==> config.mk <==
export PLATFORM = ihp-sg13g2
export DESIGN_NAME = alu_share_ctrl
export DESIGN_NICKNAME = d
export VERILOG_FILES = /design/src/rtl/alu_share_pkg.sv /design/src/rtl/alu.sv /design/src/rtl/rr_arbiter_nreq.sv /design/src/rtl/alu_share_ctrl.sv
export SDC_FILE = /design/constraint.sdc
export NUM_CORES = 1
export LEC_CHECK = 0
export ABC_AREA = 1
export BUFFER_PORTS_ARGS = -buffer_cell sg13g2_buf_2
export CAP_MARGIN = 40
export CELL_PAD_IN_SITES_DETAIL_PLACEMENT = 1
export CELL_PAD_IN_SITES_GLOBAL_PLACEMENT = 1
export CORE_ASPECT_RATIO = 1.75
export CORE_MARGIN = 20
export CORE_UTILIZATION = 37
export DETAILED_ROUTE_END_ITERATION = 8
export PLACE_DENSITY_LB_ADDON = 0.1
export SYNTH_ARGS = -nofsm -noshare
export SYNTH_HDL_FRONTEND = slang
export SYNTH_SLANG_ARGS = --single-unit
==> constraint.sdc <==
create_clock -name clk -period 3.2 [get_ports clk]
set_clock_uncertainty 0.2 [all_clocks]
set_input_delay 0.48 -clock clk [delete_from_list [all_inputs] [get_ports clk]]
set_output_delay 0.48 -clock clk [all_outputs]
set_load 0.02 [all_outputs]
==> src/rtl/alu_share_pkg.sv <==
// Shared types and constants for the ALU sharing controller.
// Optional feature macro: ALU_SHARE_FLAGREG_EN (architectural flag register).
package alu_share_pkg;

  // Controller sequencing states
  typedef enum logic [1:0] {
    IDLE = 2'd0,
    EXEC = 2'd1,
    RESP = 2'd2
  } state_e;

  // ALU select encodings: S[3]=0 arithmetic (S[0] picks subtract), S[3]=1 logic on S[2:0]
  localparam logic [3:0] OP_ADD   = 4'b0000;
  localparam logic [3:0] OP_SUB   = 4'b0001;
  localparam logic [3:0] OP_AND   = 4'b1000;
  localparam logic [3:0] OP_OR    = 4'b1001;
  localparam logic [3:0] OP_XOR   = 4'b1010;
  localparam logic [3:0] OP_NOT   = 4'b1011;
  localparam logic [3:0] OP_PASSA = 4'b1100;
  localparam logic [3:0] OP_PASSB = 4'b1101;
  localparam logic [3:0] OP_NAND  = 4'b1110;
  localparam logic [3:0] OP_NOR   = 4'b1111;

  // Widest datapath and grant index the latched request can carry
  localparam int MAX_BITS = 64;
  localparam int MAX_IDW  = 3;

  // Request captured at grant time; it alone drives the ALU afterwards
  typedef struct packed {
    logic [3:0]          op;
    logic [MAX_BITS-1:0] a;
    logic [MAX_BITS-1:0] b;
    logic [MAX_IDW-1:0]  id;
    logic                setf;
  } req_t;

endpackage

==> src/rtl/alu.sv <==
// Shared ALU datapath: arithmetic add/sub and eight logic ops, flags {N,Z,C,V}.
// C is the carry out (no-borrow on subtract); C and V stay 0 for logic ops.
module alu
  import alu_share_pkg::*;
#(
  parameter int BITS = 32
) (
  input  logic [3:0]      s,
  input  logic [BITS-1:0] a,
  input  logic [BITS-1:0] b,
  output logic [BITS-1:0] y,
  output logic [3:0]      nzcv
);

  logic [BITS:0] sum;
  logic          c;
  logic          v;

  // Decode the select and compute result, carry and signed overflow
  always_comb begin
    sum = '0;
    y   = '0;
    c   = 1'b0;
    v   = 1'b0;
    if (s[3] == 1'b0) begin
      case ({3'b000, s[0]})
        OP_ADD: begin
          sum = {1'b0, a} + {1'b0, b};
          v   = (a[BITS-1] == b[BITS-1]) && (sum[BITS-1] != a[BITS-1]);
        end
        OP_SUB: begin
          sum = {1'b0, a} + {1'b0, ~b} + (BITS+1)'(1);
          v   = (a[BITS-1] != b[BITS-1]) && (sum[BITS-1] != a[BITS-1]);
        end
        default: sum = '0;
      endcase
      y = sum[BITS-1:0];
      c = sum[BITS];
    end else begin
      case ({1'b1, s[2:0]})
        OP_AND:   y = a & b;
        OP_OR:    y = a | b;
        OP_XOR:   y = a ^ b;
        OP_NOT:   y = ~a;
        OP_PASSA: y = a;
        OP_PASSB: y = b;
        OP_NAND:  y = ~(a & b);
        OP_NOR:   y = ~(a | b);
        default:  y = '0;
      endcase
    end
  end

  assign nzcv = {y[BITS-1], (y == '0), c, v};

endmodule

==> src/rtl/rr_arbiter_nreq.sv <==
// Combinational round-robin arbiter: first valid requester at or above ptr, wrapping.
module rr_arbiter_nreq #(
  parameter int NREQ = 4,
  parameter int IDW  = $clog2(NREQ)
) (
  input  logic [NREQ-1:0] req_valid,
  input  logic [IDW-1:0]  ptr,
  output logic [NREQ-1:0] grant,
  output logic [IDW-1:0]  grant_idx,
  output logic            grant_any
);

  logic [IDW-1:0] idx;

  // Scan from the pointer upward with wrap and keep the first hit
  always_comb begin
    grant     = '0;
    grant_idx = '0;
    grant_any = 1'b0;
    idx       = '0;
    for (int off = 0; off < NREQ; off++) begin
      idx = IDW'((int'(ptr) + off) % NREQ);
      if (!grant_any && req_valid[idx]) begin
        grant_any      = 1'b1;
        grant[idx]     = 1'b1;
        grant_idx      = idx;
      end
    end
  end

endmodule

==> src/rtl/alu_share_ctrl.sv <==
// Shares one ALU among NREQ requesters: round-robin grant, one-cycle execute,
// registered response held until its owner accepts it.
// Optional macro ALU_SHARE_FLAGREG_EN adds req_setf and the flags_q register.
module alu_share_ctrl
  import alu_share_pkg::*;
#(
  parameter int BITS = 32,
  parameter int NREQ = 4,
  parameter int IDW  = $clog2(NREQ)
) (
  input  logic              clk,
  input  logic              rst,
  input  logic [NREQ-1:0]   req_valid,
  output logic [NREQ-1:0]   req_ready,
  input  logic [4*NREQ-1:0] req_op,
  input  logic [BITS*NREQ-1:0] req_a,
  input  logic [BITS*NREQ-1:0] req_b,
  output logic [NREQ-1:0]   rsp_valid,
  input  logic [NREQ-1:0]   rsp_ready,
  output logic [BITS-1:0]   rsp_y,
  output logic [3:0]        rsp_nzcv,
  output logic [IDW-1:0]    rsp_id,
  output logic              busy
`ifdef ALU_SHARE_FLAGREG_EN
  ,
  input  logic [NREQ-1:0]   req_setf,
  output logic [3:0]        flags_q
`endif
);

  state_e         state_q, state_d;
  req_t           req_q, req_d;
  logic [IDW-1:0] ptr_q, ptr_d;
  logic [BITS-1:0] rsp_y_q, rsp_y_d;
  logic [3:0]     rsp_nzcv_q, rsp_nzcv_d;

  logic [NREQ-1:0] grant;
  logic [IDW-1:0]  grant_idx;
  logic            grant_any;
  logic [BITS-1:0] alu_y;
  logic [3:0]      alu_nzcv;
  logic            unused_req_bits;

  logic [3:0]      op_arr [NREQ];
  logic [BITS-1:0] a_arr  [NREQ];
  logic [BITS-1:0] b_arr  [NREQ];

  for (genvar g = 0; g < NREQ; g++) begin : g_unpack
    assign op_arr[g] = req_op[4*g +: 4];
    assign a_arr[g]  = req_a[BITS*g +: BITS];
    assign b_arr[g]  = req_b[BITS*g +: BITS];
  end

  rr_arbiter_nreq #(.NREQ(NREQ), .IDW(IDW)) u_arb (
    .req_valid (req_valid),
    .ptr       (ptr_q),
    .grant     (grant),
    .grant_idx (grant_idx),
    .grant_any (grant_any)
  );

  alu #(.BITS(BITS)) u_alu (
    .s    (req_q.op),
    .a    (req_q.a[BITS-1:0]),
    .b    (req_q.b[BITS-1:0]),
    .y    (alu_y),
    .nzcv (alu_nzcv)
  );

  assign rsp_id          = req_q.id[IDW-1:0];
  assign rsp_y           = rsp_y_q;
  assign rsp_nzcv        = rsp_nzcv_q;
  assign unused_req_bits = ^req_q;

  // State register
  always_ff @(posedge clk or posedge rst) begin
    if (rst) state_q <= IDLE;
    else     state_q <= state_d;
  end

  // Next state: grant -> execute -> wait for the owner's accept
  always_comb begin
    state_d = state_q;
    case (state_q)
      IDLE:    if (grant_any) state_d = EXEC;
      EXEC:    state_d = RESP;
      RESP:    if (rsp_ready[rsp_id]) state_d = IDLE;
      default: state_d = IDLE;
    endcase
  end

  // Outputs: grant only while idle and out of reset, response to the owner only
  always_comb begin
    req_ready = '0;
    rsp_valid = '0;
    busy      = (state_q != IDLE);
    if (state_q == IDLE && !rst) req_ready = grant;
    if (state_q == RESP) rsp_valid[rsp_id] = 1'b1;
  end

  // Datapath next values: latch the winner, advance the pointer, capture the ALU result
  always_comb begin
    req_d      = req_q;
    ptr_d      = ptr_q;
    rsp_y_d    = rsp_y_q;
    rsp_nzcv_d = rsp_nzcv_q;
    if (state_q == IDLE && grant_any) begin
      req_d.op = op_arr[grant_idx];
      req_d.a  = MAX_BITS'(a_arr[grant_idx]);
      req_d.b  = MAX_BITS'(b_arr[grant_idx]);
      req_d.id = MAX_IDW'(grant_idx);
`ifdef ALU_SHARE_FLAGREG_EN
      req_d.setf = req_setf[grant_idx];
`else
      req_d.setf = 1'b0;
`endif
      ptr_d = (grant_idx == IDW'(NREQ-1)) ? '0 : grant_idx + IDW'(1);
    end
    if (state_q == EXEC) begin
      rsp_y_d    = alu_y;
      rsp_nzcv_d = alu_nzcv;
    end
  end

  // Datapath registers
  always_ff @(posedge clk or posedge rst) begin
    if (rst) begin
      req_q      <= '0;
      ptr_q      <= '0;
      rsp_y_q    <= '0;
      rsp_nzcv_q <= '0;
    end else begin
      req_q      <= req_d;
      ptr_q      <= ptr_d;
      rsp_y_q    <= rsp_y_d;
      rsp_nzcv_q <= rsp_nzcv_d;
    end
  end

`ifdef ALU_SHARE_FLAGREG_EN
  logic [3:0] flags_d;

  // Architectural flags follow the captured NZCV only for setf operations
  always_comb begin
    flags_d = flags_q;
    if (state_q == EXEC && req_q.setf) flags_d = alu_nzcv;
  end

  // Architectural flag register
  always_ff @(posedge clk or posedge rst) begin
    if (rst) flags_q <= '0;
    else     flags_q <= flags_d;
  end
`endif

endmodule
==> flow_metrics.py <==
metrics = {
    "route": {
        "detail-route-antenna-nets": 0,
        "vias": 14021,
        "wl_um": 72130,
        "wl_per_cell_um": 30.60,
        "drt_iter0_drc": 912,
        "route.detailed.drc": 0,
        "wl_metal2_um": 36030,
        "firstDrtPassIters": 4,
        "metal3_wirelength_um": 32080,
        "metal4_length_um": 3969,
        "drt-vias-per-instance": 5.949,
    },
    "worst_setup_path": {
        "timing.rr.end": "rsp_nzcv[2]$_DFFE_PP0P_",
        "r2r_slack_ns": -0.03,
        "arrival_ns": 3.15,
        "cp_slowest_cell": "dfrbpq_2",
        "worstReg2RegStart": "req_q[69]$_DFFE_PP0P_",
        "critPathKind": "flop to flop",
        "crit_family": "simple AND/OR/NAND/NOR gates",
        "critPathRequiredTime_ns": 3.12,
        "crit_buf_inv": 1,
        "startpoint_type": "flop",
        "critPathMaxStageDelay_ns": 0.21,
        "reg2reg_depth": 46,
        "cp_max_fo": 5,
        "critPathMostFrequentCell": "nand2_2",
        "end_kind": "flop",
    },
    "floorplanning": {
        "die_w_um": 219.1,
        "core_um2": 55350,
        "nWellTaps": 0,
        "die-area_um2": 77440,
        "floorplan.initialDensity": 0.3753,
        "die_h_um": 353.4,
        "num_rows": 82,
        "io_pins": 329,
    },
    "hold_path": {
        "holdCritStartpoint": "rsp_y[1]$_DFFE_PP0P_",
        "hold_path_end": "rsp_y[1]$_DFFE_PP0P_",
        "min_path_type": "flop to flop",
        "holdPathStages": 2,
    },
    "global_routing": {
        "grt_util_all_layers": 0.1215,
        "grt_antenna_before_repair": 0,
        "grt_pass1_wl_um": 105100,
        "grt_max_degree": 17,
        "grt_pass1_vias": 14213,
        "grt.overflow.total": 0,
    },
    "logic_synthesis": {
        "yosysWarnings": 1,
        "ys_seq_area_frac": 0.2571,
        "avgSynthCellArea_um2": 11.03,
        "synth_cells": 1883,
        "syn_nets": 2165,
        "synth_seq_cells": 109,
        "ys_types": 36,
        "syn_area_um2": 20770,
        "synth_flop_cell": "dfrbpq_1",
    },
    "timing": {
        "period_needed_ns": 3.229,
        "fin_ws_ns": -0.02879,
        "drv_fanout": 1,
        "worst_slew_pin_slew_ns": 0.3758,
        "finalSetupTns_ns": -0.03311,
        "hold_slack_ns": 0.09003,
        "fmax_mhz": 309.7,
        "setup_viol": 2,
        "min_period_over_period": 1.009,
        "report.final.slew_viol_count": 0,
        "rsz0062_at_grt": "true",
        "finalHoldViolCount": 0,
        "slew_headroom": 0.8501,
    },
    "placement": {
        "place_inst": 2297,
        "hpwl_um": 62370,
        "routabilityCongestion": 0.6550,
        "port_buffers": 328,
    },
    "cts": {
        "cts.clk_slew.worst_paths_ns": 0.03,
        "cts_tree": "built",
        "cts-htree-levels": 4,
        "clkLatencyLatePin_ns": 0.23,
        "holdBufCountCts": 0,
        "cts_buffers": 17,
        "cts_buffer_depth": 2,
        "clock_sinks": 109,
        "clk_root_buffer_cell": "buf_16",
    },
    "final_layout": {
        "antennaDiodeCount": 0,
        "final_core_util": 0.4524,
        "drive_above_1_share": 0.2329,
        "syn2layout_area_growth_pct": 20.54,
        "nNetsFinal": 2638,
        "fin_cells": 2357,
    },
    "run_status": {
        "outcome": "finished with violations",
        "violations": "fanout limit, setup timing",
    },
    "run": {
        "maxCapViolCount": 0,
    },
}
## cells in the mapped netlist (25+ instances only)
library cell,n,area share
nand2_1,285,0.10
nor2_1,223,0.078
o21ai_1,192,0.084
inv_1,191,0.050
nand3_1,168,0.073
a21oi_1,165,0.072
nand2b_1,132,0.058
buf_1,121,0.042
dfrbpq_1,109,0.26
nand2_2,82,0.043
a221oi_1,30,0.021
buf_8,29,0.033
inv_2,25,0.0087
## state kept, by name, summed over array words and instances, names as in the netlist
register,cells
req_q,68
rsp_y,32
rsp_nzcv,3
ptr_q,2
rsp_id,2
state_q,2
## cells in the final DEF (no fill, tap or decap), types with 5 or more instances in the layout
| cell type | synthesis | final |
|---|---|---|
| nor2_1 | 223 | 215 |
| buf_16 | 4 | 17 |
| a21oi_2 | 9 | 11 |
| buf_2 | 1 | 355 |
| nand2_2 | 82 | 100 |
| inv_2 | 25 | 28 |
| inv_1 | 191 | 191 |
| a21oi_1 | 165 | 163 |
| a221oi_1 | 30 | 30 |
| nand2_1 | 285 | 267 |
| buf_1 | 121 | 251 |
| nand4_1 | 16 | 16 |
| xnor2_1 | 7 | 7 |
| nand2b_1 | 132 | 132 |
| nor2b_1 | 12 | 12 |
| o21ai_1 | 192 | 192 |
| a22oi_1 | 20 | 20 |
| nor2b_2 | 5 | 5 |
| mux2_1 | 7 | 7 |
| nand3_1 | 168 | 168 |
| dfrbpq_1 | 109 | 105 |
| nor3_1 | 13 | 13 |
| nor2_2 | 11 | 19 |
## metal layers
metal   share of wire  GRT usage  up-vias
Metal2           0.50     0.2996     6494
Metal1              -          -     7117
Metal3           0.44     0.1912      406
Metal5        0.00064          0        -
Metal4          0.055   0.006717        4
## tightest hold or removal path, stage by stage (launching register included)
cell and delay (ns):
dfrbpq_1 0.17, inv_1 0.04, a21oi_1 0.05
## kinds of logic after synthesis
logic type                share of synthesized area
AOI/OAI and AO/OA                            0.1955
xor gates and xnor gates                   0.006988
buffers and inverters                        0.1463
DFF                                          0.2571
muxes                                      0.006115
and+or+nand+nor                              0.3880
## stage by stage
step,setup slack [ns],instance area [um^2]
after floorplan,0.3605,20770
after global placement,-0.04696,23830
after detailed placement,-0.08554,23840
after CTS,0.0006724,24720
after global routing,-0.2415,25040
final,-0.02879,25040
## worst max path at each step
stage / slack, ns / endpoint / from / cells after the start
after floorplan: 0.36 / rsp_nzcv[2]$_DFFE_PP0P_ / req_q[69]$_DFFE_PP0P_ / 46
after global placement: -0.05 / rsp_nzcv[2]$_DFFE_PP0P_ / req_q[69]$_DFFE_PP0P_ / 44
after detailed placement: -0.09 / rsp_nzcv[2]$_DFFE_PP0P_ / req_q[69]$_DFFE_PP0P_ / 44
after CTS: 0.0007 / rsp_nzcv[2]$_DFFE_PP0P_ / req_q[69]$_DFFE_PP0P_ / 45
after global routing: -0.24 / rsp_nzcv[2]$_DFFE_PP0P_ / req_q[69]$_DFFE_PP0P_ / 42
final: -0.03 / rsp_nzcv[2]$_DFFE_PP0P_ / req_q[69]$_DFFE_PP0P_ / 46
## cell type report
cell class	count	area (um^2)
clock buffer	17	771.1
clock inverter	3	16.33
fill	4448	30310
inverter	218	1248
multi-input combinational	1398	12500
sequential	109	5347
timing repair buffer	612	5157
## timing repair
action / CTS / global route
resized for setup: 5 / 31
cloned: 0 / 0
pin swaps: 2 / 24
endpoints found under the setup margin: 3 / 8
setup buffers: 10 / 31
Power is not shown: default switching activity piles up to over one toggle a cycle in this logic, so the estimate is an artifact.
